--- src/rtl/vending_pkg.sv ---
// vending_pkg: shared amount/coin types and state encodings for the vending controller
package vending_pkg;
  localparam int AMT_W = 4;
  typedef logic [AMT_W-1:0] amt_t;
  typedef enum logic {COIN_HALF = 1'b0, COIN_ONE = 1'b1} coin_t;
  typedef enum logic [3:0] {
    V_IDLE   = 4'b0001,
    V_CREDIT = 4'b0010,
    V_VEND   = 4'b0100,
    V_CHANGE = 4'b1000
  } vend_state_t;
  typedef enum logic [6:0] {
    S_IDLE  = 7'b0000001,
    S_SEL   = 7'b0000010,
    S_EJECT = 7'b0000100,
    S_WAIT  = 7'b0001000,
    S_GAP   = 7'b0010000,
    S_DONE  = 7'b0100000,
    S_FAULT = 7'b1000000
  } disp_state_t;
  function automatic amt_t coin_value(coin_t c);
    return (c == COIN_ONE) ? amt_t'(2) : amt_t'(1);
  endfunction
endpackage

--- src/rtl/dispense_timer.sv ---
// dispense_timer: up-counter with synchronous clear; expired while count equals last
// ports: clk, rst_n (async active-low), clear, enable, last (terminal count), expired
module dispense_timer #(
  parameter int TIMEOUT = 16,
  localparam int W = $clog2(TIMEOUT)
) (
  input  logic         clk,
  input  logic         rst_n,
  input  logic         clear,
  input  logic         enable,
  input  logic [W-1:0] last,
  output logic         expired
);
  logic [W-1:0] count_q, count_d;
  always_comb count_d = clear ? '0 : enable ? count_q + 1'b1 : count_q;
  always_ff @(posedge clk or negedge rst_n)
    if (!rst_n) count_q <= '0;
    else count_q <= count_d;
  assign expired = count_q == last;
endmodule

--- src/rtl/change_dispenser.sv ---
// change_dispenser: pays out an amount in half-yuan units one coin at a time with ack/retry
// ports: sys_clk, sys_rst_n (async active-low); req/req_amt request; one_empty/half_empty hopper levels;
//        sense_one/sense_half coin-exit pulses; clr_fault; eject_one/eject_half pulses; busy, done, fault, PRemain
module change_dispenser
  import vending_pkg::*;
#(
  parameter int TIMEOUT   = 16,
  parameter int GAP_CYC   = 4,
  parameter int MAX_RETRY = 2
) (
  input  logic             sys_clk,
  input  logic             sys_rst_n,
  input  logic             req,
  input  logic [AMT_W-1:0] req_amt,
  input  logic             one_empty,
  input  logic             half_empty,
  input  logic             sense_one,
  input  logic             sense_half,
  input  logic             clr_fault,
  output logic             eject_one,
  output logic             eject_half,
  output logic             busy,
  output logic             done,
  output logic             fault,
  output logic [AMT_W-1:0] PRemain
);
  localparam int TW = $clog2(TIMEOUT);
  localparam int RW = $clog2(MAX_RETRY + 1);
  disp_state_t state_q, state_d;
  coin_t coin_q, coin_d;
  amt_t premain_q, premain_d;
  logic [RW-1:0] retry_q, retry_d;
  logic eject_one_q, eject_one_d, eject_half_q, eject_half_d;
  logic busy_q, busy_d, done_q, done_d, fault_q, fault_d;
  logic tmr_clear, tmr_en, tmr_expired, sense_match, sense_miss;
  logic [TW-1:0] tmr_last;
  assign sense_match = (coin_q == COIN_ONE) ? sense_one : sense_half;
  assign sense_miss  = (coin_q == COIN_ONE) ? sense_half : sense_one;
  // The count runs across EJECT and WAIT_ACK so a re-pulse lands exactly TIMEOUT cycles after the last one.
  assign tmr_clear = (state_d != state_q) && (state_q != S_EJECT);
  assign tmr_en    = state_q inside {S_EJECT, S_WAIT, S_GAP};
  assign tmr_last  = (state_q == S_GAP) ? TW'(GAP_CYC - 1) : TW'(TIMEOUT - 1);
  dispense_timer #(.TIMEOUT(TIMEOUT)) u_timer (
    .clk    (sys_clk),
    .rst_n  (sys_rst_n),
    .clear  (tmr_clear),
    .enable (tmr_en),
    .last   (tmr_last),
    .expired(tmr_expired)
  );
  always_ff @(posedge sys_clk or negedge sys_rst_n)
    if (!sys_rst_n) begin
      state_q      <= S_IDLE;
      coin_q       <= COIN_HALF;
      premain_q    <= '0;
      retry_q      <= '0;
      eject_one_q  <= 1'b0;
      eject_half_q <= 1'b0;
      busy_q       <= 1'b0;
      done_q       <= 1'b0;
      fault_q      <= 1'b0;
    end else begin
      state_q      <= state_d;
      coin_q       <= coin_d;
      premain_q    <= premain_d;
      retry_q      <= retry_d;
      eject_one_q  <= eject_one_d;
      eject_half_q <= eject_half_d;
      busy_q       <= busy_d;
      done_q       <= done_d;
      fault_q      <= fault_d;
    end
  always_comb begin
    state_d   = state_q;
    coin_d    = coin_q;
    premain_d = premain_q;
    retry_d   = retry_q;
    case (state_q)
      S_IDLE: if (req) begin
        premain_d = req_amt;
        state_d   = (req_amt == '0) ? S_DONE : S_SEL;
      end
      S_SEL: begin
        coin_d  = (premain_q >= amt_t'(2) && !one_empty) ? COIN_ONE : COIN_HALF;
        state_d = ((premain_q >= amt_t'(2) && !one_empty) || (premain_q != '0 && !half_empty)) ? S_EJECT : S_FAULT;
      end
      S_EJECT: state_d = S_WAIT;
      // A wrong-type sense wins over a simultaneous matching one: the hopper routing is suspect.
      S_WAIT: if (sense_miss) state_d = S_FAULT;
      else if (sense_match) begin
        premain_d = premain_q - coin_value(coin_q);
        retry_d   = '0;
        state_d   = (premain_d == '0) ? S_DONE : S_GAP;
      end else if (tmr_expired) begin
        retry_d = retry_q + 1'b1;
        state_d = (retry_d == RW'(MAX_RETRY)) ? S_FAULT : S_EJECT;
      end
      S_GAP: if (tmr_expired) state_d = S_SEL;
      S_DONE: begin
        premain_d = '0;
        state_d   = S_IDLE;
      end
      S_FAULT: if (clr_fault) begin
        premain_d = '0;
        retry_d   = '0;
        state_d   = S_IDLE;
      end
      default: state_d = S_IDLE;
    endcase
  end
  always_comb begin
    eject_one_d  = (state_d == S_EJECT) && (coin_d == COIN_ONE);
    eject_half_d = (state_d == S_EJECT) && (coin_d == COIN_HALF);
    busy_d       = state_d != S_IDLE;
    done_d       = state_d == S_DONE;
    fault_d      = state_d == S_FAULT;
  end
  assign eject_one  = eject_one_q;
  assign eject_half = eject_half_q;
  assign busy       = busy_q;
  assign done       = done_q;
  assign fault      = fault_q;
  assign PRemain    = premain_q;
endmodule

--- config.mk ---
export PLATFORM = asap7
export DESIGN_NAME = change_dispenser
export DESIGN_NICKNAME = d
export VERILOG_FILES = /design/src/rtl/vending_pkg.sv /design/src/rtl/dispense_timer.sv /design/src/rtl/change_dispenser.sv
export SDC_FILE = /design/constraint.sdc
export NUM_CORES = 1
export LEC_CHECK = 0
export BUFFER_PORTS_ARGS = -buffer_cell BUFx2_ASAP7_75t_R
export CAP_MARGIN = 20
export CORE_MARGIN = 1.2
export CORE_UTILIZATION = 58
export CORNER = WC
export DETAILED_ROUTE_END_ITERATION = 16
export GPL_TIMING_DRIVEN = 0
export PLACE_DENSITY = 0.92
export SETUP_SLACK_MARGIN = 5.0
export SLEW_MARGIN = 20
export SYNTH_ARGS = -nofsm -noshare
export SYNTH_HDL_FRONTEND = slang
export SYNTH_SLANG_ARGS = --single-unit
--- constraint.sdc ---
# times in ps, capacitances in fF
create_clock -name sys_clk -period 650 [get_ports sys_clk]
set_clock_uncertainty 15 [all_clocks]
set_input_delay 65 -clock sys_clk [delete_from_list [all_inputs] [get_ports sys_clk]]
set_output_delay 65 -clock sys_clk [all_outputs]
set_load 3 [all_outputs]
==> out/metrics.cfg, run 1 <==
[critical_path]
worstPathRequired_ps = 683
reg2reg_slack_ps = 129
critical_path_class = flip-flop to flip-flop
crit_path_start_kind = flip-flop
r2r-end = u_timer.count_q[3]$_DFFE_PN0P_
r2r_cells = 6
cp-end-kind = flip-flop
setup.worst_path.end = u_timer.count_q[3]$_DFFE_PN0P_
slowest_delay_ps = 144
path_max_fanout = 7
cp_slowest_cell = DFFASRHQNx1
r2r_start = state_q[2]$_DFF_PN0_
crit_arrival_ps = 554
cp_cell_sequence = AND5x1, NAND3x1, OAI21x1, OR4x1, XOR2x2, AND2x2
critPathLaunch = state_q[2]$_DFF_PN0_

[timing]
setup_tns_ps = 0
slew_viol_final = 0
timing.final.crit_share_pct = 80.2
rsz0062_at_grt = no
max_clock_freq_ghz = 1.92
hold_viol = 0
tightest_slew_ps = 155
slew_headroom_pct = 51.4
finalSetupViolCount = 0
finalCriticalPeriod_ps = 521

[power_and_ir_drop]
power_uw = 157
leakage_uw = 0.279
ir_drop_uv = 2250
powerDensity_mw_per_mm2 = 5890

[clocking]
cts_root_buf = BUFx2
tritoncts = built
clockBufferDepth = 2
cts_buffers = 3
clock-sinks = 22
clock_latency_ps = 73
cts_max_level = 1
clkTransAtPathRegs_ps = 61

[floorplanning]
start_util_pct = 61.6
die-width_um = 8.63
io_pins = 21
core_area_um2 = 36.6
rows = 22
design.die.area_um2 = 74.5
die_h_um = 8.63

[synthesis]
synth.cell_area_um2 = 22.5
avgSynthCellArea_um2 = 0.134
yosysMostFrequentCell = INVx1
yosysTopAreaCell = DFFASRHQNx1
ys.warnings.count = 1
async_flop_share_pct = 100
syn_inst = 168
yosysTopAreaCellShare_pct = 37.0
synth_common_cells = 26 x INVx1, 22 x DFFASRHQNx1, 10 x AND2x2, 9 x NAND2x1
ys_types = 35
yosysSeqAreaShare_pct = 37.0
ys_top_cells_by_area = DFFASRHQNx1 37%, INVx1 5.1%, OAI21x1 4.1%
ys_seq_elements = 22
ys.flop_type = DFFASRHQNx1

[detailed_routing]
drtAntennaViolNets = 0
drc = 0
drt_iter0_markers = 28
wl_m2_um = 149
wl_per_cell_um = 1.58
viasPerCell = 6.50
totalWireLength_um = 408
wl_m4_um = 36
wl_m3_um = 205
vias = 1683
first_pass_iters = 3

[final_layout]
regArea_um2 = 8.34
diodes = 0
area_growth_pct = 18.2
multi_input_area_um2 = 11.9
drive_gt1_share_pct = 31.6
layout.nets = 228
final_area_um2 = 26.6
fill_cells = 207

[placed_design]
place.gp.congestion = 0.487
place_area_um2 = 26.2
dp_hpwl_um = 317
numPortBuffers = 20

[global_route]
grt_remaining_overflow = 0
grt_start_max_net_pins = 23
grt_pass1_wl_um = 689
grt_pass1_vias = 1596
track_usage_pct = 7.00

[job]
drv_cap = 0

[run_status]
status = completed

[min_path]
hold_class = primary input to asynchronous set/reset pin

## routing by layer
| metal | up-vias | share of wire, % | track usage [%] |
|---|---|---|---|
| M7 | - | 0 | 0 |
| M6 | 0 | 0 | 0 |
| M5 | 0 | 4.2 | 2.70 |
| M4 | 19 | 8.8 | 1.62 |
| M3 | 92 | 50 | 14.5 |
| M2 | 915 | 37 | 15.2 |
| M1 | 657 | - | - |
## sequential cells by signal, summed over array words and instances, names as in the netlist
name / flops
PRemain: 4
busy: 1
coin_q: 1
done: 1
eject_half: 1
eject_one: 1
fault: 1
retry_q: 2
state_q: 6
u_timer.count_q: 4
## layout make-up
type | count | area share [%]
clock buffers | 3 | 0.822
plain buffers | 10 | 3.95
inverters | 27 | 4.49
tie cells | 22 | 3.62
multi-input cells | 108 | 44.7
flip-flops and latches | 22 | 31.3
repair buffers | 22 | 6.03
well taps | 44 | 4.82
clock inverters | 1 | 0.274
## critical path, delay by kind of cell (launching register included)
| kind | cells | cell delay [ps] |
|---|---|---|
| flops | 1 | 144 |
| xor+xnor | 1 | 54 |
| compound gates | 1 | 46 |
| simple gates | 4 | 233 |
## worst min-delay path by stage
stage          slack, ps  cells past startpoint              startpoint                     end
3_5_place_dp          82                      1               sys_rst_n    state_q[1]$_DFF_PN0_
2_1_floorplan          7                      0               sys_rst_n    state_q[0]$_DFF_PN1_
6_report               9                      2               sys_rst_n    state_q[1]$_DFF_PN0_
3_3_place_gp          82                      1  retry_q[1]$_DFFE_PN0P_  retry_q[1]$_DFFE_PN0P_
4_1_cts               12                      2               sys_rst_n    state_q[5]$_DFF_PN0_
5_1_grt                8                      2               sys_rst_n    state_q[1]$_DFF_PN0_
## power by group
part | total (uW) | internal (uW) | switching (uW)
clock network | 14.2 | 4.29 | 9.88
registers | 51.7 | 39.1 | 12.5
logic | 90.9 | 45.3 | 45.4
## cell usage in the layout (no fill, tap or decap), types with 4 or more instances in the layout
cell type,n
AND2x2,10
AND3x1,8
AND4x1,4
AND5x1,4
AO21x1,7
AOI21x1,6
BUFx2,29
BUFx6f,4
DFFASRHQNx1,22
INVx1,26
NAND2x1,9
NOR2x1,5
OA21x2,5
OAI21x1,8
OR3x1,7
OR4x1,4
TIEHIx1,22
## through the flow
stage | std cells | util (%) | setup slack [ps] | hold WS [ps]
after floorplan | 189 | - | 174 | 7.16
after global placement | 253 | 71.6 | 143 | 82.2
after detailed placement | 253 | 71.6 | 141 | 81.9
after CTS | 259 | 72.8 | 128 | 11.9
after global routing | 259 | 72.8 | 110 | 7.86
final | 259 | 72.8 | 129 | 8.79
## logic make-up after synthesis
group           Yosys count  synth area share, %
compound gates           40                 20.1
other cells               1                0.194
buf+inv                  37                 9.97
xor+xnor                  4                 2.85
flops                    22                 37.0
simple gates             64                 29.8
## what timing repair did
| item | 4_1_cts | 5_1_grt |
|---|---|---|
| endpoints found under the hold margin | 22 | 0 |
| resized for setup | 0 | 0 |
| hold buffers | 2 | 0 |
| setup buffers | 0 | 0 |
No activity file was read; power rests on OpenSTA's default activity.
==> run 2, diff against run 1 <==
--- a/config.mk
+++ b/config.mk
@@ -8,11 +8,11 @@
 export BUFFER_PORTS_ARGS = -buffer_cell BUFx2_ASAP7_75t_R
 export CAP_MARGIN = 20
 export CORE_MARGIN = 1.2
-export CORE_UTILIZATION = 58
+export CORE_UTILIZATION = 52
 export CORNER = WC
 export DETAILED_ROUTE_END_ITERATION = 16
 export GPL_TIMING_DRIVEN = 0
-export PLACE_DENSITY = 0.92
+export PLACE_DENSITY = 0.88
 export SETUP_SLACK_MARGIN = 5.0
 export SLEW_MARGIN = 20
 export SYNTH_ARGS = -nofsm -noshare
==> constraint.sdc (replaced) <==
# times in ps, capacitances in fF
create_clock -name sys_clk -period 440 [get_ports sys_clk]
set_clock_uncertainty 15 [all_clocks]
set_input_delay 44 -clock sys_clk [delete_from_list [all_inputs] [get_ports sys_clk]]
set_output_delay 44 -clock sys_clk [all_outputs]
set_load 3 [all_outputs]
==> run 2 against run 1 <==
Against the previous run:
- the run now ends with negative setup slack unresolved
- clock power grew 77%
- global-route usage increased by 0.48 points
- power is 66% higher
- sequential share of layout area is 3.9 points lower
- critical endpoint is now PRemain[0]$_DFFE_PN0P_
- worst hold slack worse by 3.6 ps
- fmax is 13% higher
- critical path type unchanged
- final area is 14% higher
- die area increased by 8.3%
- sequential power increased by 42%
- largest cell class unchanged
- combinational power up 78%
- critical path depth grew 2
==> out/metrics.cfg, run 2 (synthesis gave the netlist of run 1 again) <==
[run_status]
status = finished, violations left
violations = negative setup slack

[floorplanning]
die_h_um = 8.98  ; +4.0%
die-width_um = 8.98  ; +4.0%
core_area_um2 = 40.6  ; +11%
start_util_pct = 55.5  ; -6.1 points
design.die.area_um2 = 80.6  ; +8.3%
io_pins = 21  ; unchanged
rows = 23  ; +4.5%

[global_route]
grt_pass1_vias = 1725  ; +8.1%
track_usage_pct = 7.48  ; +0.48 points
grt_pass1_wl_um = 751  ; +9.0%
grt_start_max_net_pins = 22  ; -4.3%
grt_remaining_overflow = 0  ; unchanged

[clocking]
clock_latency_ps = 71  ; -2 ps
cts_root_buf = BUFx2
tritoncts = built
clockBufferDepth = 2  ; unchanged
clock-sinks = 22  ; unchanged
clkTransAtPathRegs_ps = 56  ; -4 ps
cts_buffers = 3  ; unchanged
cts_max_level = 1  ; unchanged

[timing]
max_clock_freq_ghz = 2.17  ; +13%
postLayoutSetupSlackWorst_ps = -21.3  ; -150 ps
tightest_slew_ps = 140  ; -15.3 ps
hold_viol = 0  ; unchanged
slew_headroom_pct = 56.2  ; +4.8 points
rsz0062_at_grt = yes
finalSetupViolCount = 13  ; +13
timing.final.crit_share_pct = 105  ; +25 points
slew_viol_final = 0  ; unchanged
hold_ws_ps = 5.17  ; -3.62 ps
finalCriticalPeriod_ps = 461  ; -60.0 ps

[final_layout]
diodes = 0  ; unchanged
layout.nets = 260  ; +14%
drive_gt1_share_pct = 44.9  ; +13 points
fin_util_pct = 74.8  ; +2.0 points
regMostFlops = state_q
mostFrequentLayoutCell = BUFx2
final_cell_mix = 52 x BUFx2, 25 x INVx1, 22 x DFFASRHQNx1, 22 x TIEHIx1, 10 x AND2x2
final_area_um2 = 30.4  ; +14%
largest_reg_flops = 6  ; unchanged
area_growth_pct = 34.8
stdcell_count = 293  ; +13%

[placed_design]
place_area_um2 = 26.6  ; +1.7%
numPortBuffers = 20  ; unchanged
place.gp.congestion = 0.517  ; +6.1%
dp.cells = 255  ; +0.79%
dp_hpwl_um = 323  ; +1.8%
place_ws_ps = -40.5  ; -181 ps

[critical_path]
critPathLaunch = state_q[2]$_DFF_PN0_
path_max_fanout = 8  ; +1
slowest_delay_ps = 124  ; -20 ps
path_common_cell = BUFx6f
crit_buf_inv = 3  ; +3
path_delay_family = simple AND/OR/NAND/NOR gates
crit_path_start_kind = flip-flop
cp_slowest_cell = DFFASRHQNx1
crit_arrival_ps = 488  ; -66 ps
cp-end-kind = flip-flop
worstPathRequired_ps = 466  ; -216 ps
critical_path_class = flip-flop to flip-flop
cp_cell_sequence = BUFx6f, BUFx2, AND5x2, OR3x1, AND4x2, BUFx6f, OAI21x1, AOI22x1
r2r_start = state_q[2]$_DFF_PN0_

[detailed_routing]
wl_m2_um = 159  ; +6.7%
wl_m4_um = 46  ; +28%
drt_iter0_markers = 33  ; +18%
vias = 1890  ; +12%
drc = 0  ; unchanged
wl_m3_um = 256  ; +25%
wl_per_cell_um = 1.63  ; +3.8%
drtAntennaViolNets = 0  ; unchanged
totalWireLength_um = 479  ; +17%
viasPerCell = 6.45  ; -0.73%
first_pass_iters = 2  ; -1

[job]
drv_cap = 0  ; unchanged

[power_and_ir_drop]
ir_drop_uv = 3790  ; +69%
powerDensity_mw_per_mm2 = 8570  ; +45%
leakage_uw = 0.350  ; +25%

[min_path]
hold_start = req_amt[1]
hold_class = primary input to flip-flop

## run 2: cell count changes in the layout (fill, tap and decap cells not counted), moves of 2 or more
cell	before	now
AND5x1	4	2
AND5x2	2	4
BUFx2	29	52
BUFx3	2	7
BUFx6f	4	8
NAND2x1	9	6
NAND2x2	0	3
NAND3x1	3	1
NAND3x2	0	2
## run 2: worst paths after layout
| kind | end | slack, ps | cells after the start |
|---|---|---|---|
| worst max register to register | PRemain[0]$_DFFE_PN0P_ | -21 | 8 |
| min in group asynchronous | state_q[0]$_DFF_PN1_ | 21 | 5 |
| worst min-delay path | PRemain[1]$_DFFE_PN0P_ | 5 | 4 |
| max in group asynchronous | PRemain[2]$_DFFE_PN0P_ | 306 | 5 |
| worst max-delay path | PRemain[0]$_DFFE_PN0P_ | -21 | 8 |
| worst min register to register | retry_q[1]$_DFFE_PN0P_ | 82 | 1 |
## run 2: final cells by class
| type | instances | area (um^2) |
|---|---|---|
| Multi-Input combinational cell | 108 | 12.8 |
| Fill cell | 204 | 10.2 |
| Sequential cell | 22 | 8.34 |
| Timing Repair Buffer | 55 | 4.39 |
| Tap cell | 46 | 1.34 |
| Inverter | 27 | 1.21 |
| Buffer | 9 | 0.962 |
| Tie cell | 22 | 0.962 |
| Clock buffer | 4 | 0.394 |
## run 2: tightest hold or removal path, delay by kind of cell
family	cells	cell delay (ps)
and+or+nand+nor	1	13
buffers and inverters	1	26
AOI/OAI and AO/OA	2	42
## run 2: metrics by stage
step | power (uW) | TNS [ps]
CTS | 258 | -158
global placement | 212 | -305
floorplan | 193 | -64.9
detailed placement | 214 | -342
global route | 270 | -333
finish | 260 | -169
## run 2: repair_timing
item	in CTS	in global routing
gates resized for setup	2	7
endpoints found under the setup margin	17	18
pin swaps	12	11
hold endpoints to repair	23	0
hold buffers	6	0
setup buffers	25	4
## run 2: metal layers
layer	up-vias	global-route usage [%]	part of all wire, %
M1	719	-	-
M2	1012	15.6	33
M3	137	16.6	53
M4	22	1.36	9.6
M5	0	2.39	3.5
M6	0	0	0
M7	-	0	0
## run 2: where the power goes
group          internal, uW  switching, uW  leakage (uW)
Clock                  11.5           13.7       0.00613
Sequential             57.7           15.4        0.0479
Combinational          82.1           79.4         0.296
Total                   151            109         0.350
==> run 3, diff against run 2 <==
--- a/config.mk
+++ b/config.mk
@@ -5,14 +5,14 @@
 export SDC_FILE = /design/constraint.sdc
 export NUM_CORES = 1
 export LEC_CHECK = 0
-export BUFFER_PORTS_ARGS = -buffer_cell BUFx2_ASAP7_75t_R
+export BUFFER_PORTS_ARGS = -buffer_cell BUFx4_ASAP7_75t_R
 export CAP_MARGIN = 20
 export CORE_MARGIN = 1.2
-export CORE_UTILIZATION = 52
+export CORE_UTILIZATION = 58
 export CORNER = WC
 export DETAILED_ROUTE_END_ITERATION = 16
 export GPL_TIMING_DRIVEN = 0
-export PLACE_DENSITY = 0.88
+export PLACE_DENSITY = 0.92
 export SETUP_SLACK_MARGIN = 5.0
 export SLEW_MARGIN = 20
 export SYNTH_ARGS = -nofsm -noshare
==> constraint.sdc (replaced) <==
# times in ps, capacitances in fF
create_clock -name sys_clk -period 500 [get_ports sys_clk]
set_clock_uncertainty 15 [all_clocks]
set_input_delay 50 -clock sys_clk [delete_from_list [all_inputs] [get_ports sys_clk]]
set_output_delay 50 -clock sys_clk [all_outputs]
set_load 3 [all_outputs]
==> run 3 against run 2 <==
Against the previous run:
- the flow now finishes without violations
- critical endpoint unchanged
- power is 16% lower
- final area is 6.6% lower
- first-iteration DRC count is 12% lower
- via count is 4.9% lower
- setup slack better by 40 ps
- non-clock buffer count is 21 lower
- global-route usage is 0.27 points higher
- die area is 7.6% lower
- cell count is 7.8% lower
- largest cell class unchanged
- largest power group unchanged
- core utilization is 2.7 points higher
==> out/metrics.cfg, run 3 (synthesis gave the netlist of run 1 again) <==
[run_status]
status = completed

[clocking]
clkTransAtPathRegs_ps = 56  ; about the same
clockBufferDepth = 2  ; unchanged
clock_latency_ps = 71  ; about the same
cts_max_level = 1  ; unchanged
cts_root_buf = BUFx2
tritoncts = built
cts_buffers = 3  ; unchanged
clock-sinks = 22  ; unchanged

[global_route]
track_usage_pct = 7.74  ; +0.27 points
grt_pass1_wl_um = 762  ; +1.5%
grt_pass1_vias = 1707  ; -1.0%
grt_start_max_net_pins = 23  ; +4.5%
grt_remaining_overflow = 0  ; unchanged

[timing]
max_clock_freq_ghz = 2.08  ; -4.2%
slew_viol_final = 0  ; unchanged
finalSetupViolCount = 0  ; -13
tightest_slew_ps = 149  ; +8.49 ps
postLayoutSetupSlackWorst_ps = 18.2  ; +39.5 ps
rsz0062_at_grt = no
slew_headroom_pct = 53.6  ; -2.7 points
hold_viol = 0  ; unchanged
hold_ws_ps = 18.5  ; +13.3 ps
timing.final.crit_share_pct = 96.4  ; -8.5 points
finalCriticalPeriod_ps = 482  ; +20.5 ps

[detailed_routing]
wl_per_cell_um = 1.73  ; +6.0%
drtAntennaViolNets = 0  ; unchanged
drt_iter0_markers = 29  ; -12%
first_pass_iters = 3  ; +1
viasPerCell = 6.66  ; +3.2%
vias = 1798  ; -4.9%
drc = 0  ; unchanged
totalWireLength_um = 468  ; -2.3%

[power_and_ir_drop]
p_switching_uw = 91.2  ; -16%
intPower_uw = 128  ; -15%
ir_drop_uv = 3270  ; -14%
leakage_uw = 0.321  ; -8.2%
seq_power_share_pct = 29.7  ; +1.6 points
powerDensity_mw_per_mm2 = 7750  ; -9.6%
clkPwrFrac_pct = 10.1  ; +0.4 points
p_comb_share_pct = 60.3  ; -1.9 points
power.share.switching_pct = 41.5  ; -0.22 points

[critical_path]
slowest_delay_ps = 113  ; -11 ps
critical_path_class = flip-flop to flip-flop
cp_slowest_cell = DFFASRHQNx1
path_common_cell = BUFx6f
critPathLaunch = state_q[4]$_DFF_PN0_
crit_path_start_kind = flip-flop
worstPathRequired_ps = 524  ; +58 ps
crit_arrival_ps = 506  ; +19 ps
r2r_start = state_q[4]$_DFF_PN0_
cp-end-kind = flip-flop
path_max_fanout = 8  ; unchanged
cp_cell_sequence = BUFx3, AND3x2, AND5x2, BUFx6f, NAND2x1, AND4x2, BUFx6f, OAI21x1, AOI22x1
crit_buf_inv = 3  ; unchanged
path_delay_family = simple AND/OR/NAND/NOR gates

[placed_design]
place_area_um2 = 26.8  ; +0.55%
dp_hpwl_um = 352  ; +8.9%
place.gp.congestion = 0.495  ; -4.3%
place_ws_ps = -9.43  ; +31.1 ps
numPortBuffers = 20  ; unchanged

[min_path]
hold_start = req_amt[1]
hold_class = primary input to flip-flop

[floorplanning]
rows = 22  ; -4.3%
start_util_pct = 61.6  ; +6.1 points
die_h_um = 8.63  ; -3.9%
core_area_um2 = 36.6  ; -9.9%
die-width_um = 8.63  ; -3.9%
design.die.area_um2 = 74.5  ; -7.6%
io_pins = 21  ; unchanged

[final_layout]
largest_reg_flops = 6  ; unchanged
multi_input_area_um2 = 12.0  ; -5.7%
drive_gt1_share_pct = 35.8  ; -9.1 points
layout.nets = 239  ; -8.1%
area_growth_pct = 26.0
fin_util_pct = 77.6  ; +2.7 points
final_cell_mix = 26 x INVx1, 22 x DFFASRHQNx1, 22 x TIEHIx1, 20 x BUFx4, 16 x BUFx2
final_area_um2 = 28.4  ; -6.6%
regMostFlops = state_q
mostFrequentLayoutCell = INVx1
diodes = 0  ; unchanged
fill_cells = 184  ; -9.8%
regArea_um2 = 8.34  ; unchanged

[job]
drv_cap = 0  ; unchanged

## run 3: timing repair
item | 4_1_cts | 5_1_grt
setup buffers | 9 | 1
endpoints found under the setup margin | 3 | 7
endpoints found under the hold margin | 23 | 0
hold buffers | 3 | 0
pin swaps | 0 | 1
gates resized for setup | 0 | 3
## run 3: final timing paths
| check | slack [ps] | cells after the start | end |
|---|---|---|---|
| setup reg to reg | 18 | 9 | PRemain[0]$_DFFE_PN0P_ |
| hold / removal | 19 | 4 | PRemain[1]$_DFFE_PN0P_ |
| min in group asynchronous | 30 | 3 | state_q[3]$_DFF_PN0_ |
| max in group asynchronous | 362 | 3 | state_q[0]$_DFF_PN1_ |
| hold reg to reg | 84 | 1 | retry_q[1]$_DFFE_PN0P_ |
| setup / recovery | 18 | 9 | PRemain[0]$_DFFE_PN0P_ |
## run 3: power groups by stage
stage	clock network, uW	registers, uW	logic [uW]
floorplan	0	65.7	101
global placement	0	67.3	120
detailed placement	0	68.5	122
CTS	22.7	64.9	131
global route	23.6	66.1	138
finish	22.1	65.3	132
## run 3: final cells by class
| type | count | share of cell area (%) |
|---|---|---|
| repair buffers | 33 | 10.7 |
| tie cells | 22 | 3.39 |
| plain buffers | 10 | 3.91 |
| well taps | 44 | 4.52 |
| multi-input cells | 108 | 42.4 |
| inverters | 27 | 4.22 |
| flip-flops and latches | 22 | 29.4 |
| clock buffers | 4 | 1.39 |
## run 3: routing by layer
metal	up-vias	routed length (um)	global-route usage (%)
M7	-	0	0
M6	0	0	0
M4	21	46	1.51
M3	128	250	17.0
M5	0	19	2.81
M1	678	-	-
M2	971	152	16.0
## run 3: worst min-delay path: stages
cell     delay, ps
BUFx4           35
AOI22x1         16
NAND2x1         13
OA21x2          24
## run 3: metrics by stage
| step | total power [uW] | TNS (ps) | cells |
|---|---|---|---|
| after floorplan | 167 | 0 | 189 |
| after global placement | 187 | -2.58 | 253 |
| after detailed placement | 190 | -9.43 | 253 |
| after CTS | 218 | 0 | 269 |
| after global routing | 227 | 0 | 270 |
| final | 220 | 0 | 270 |
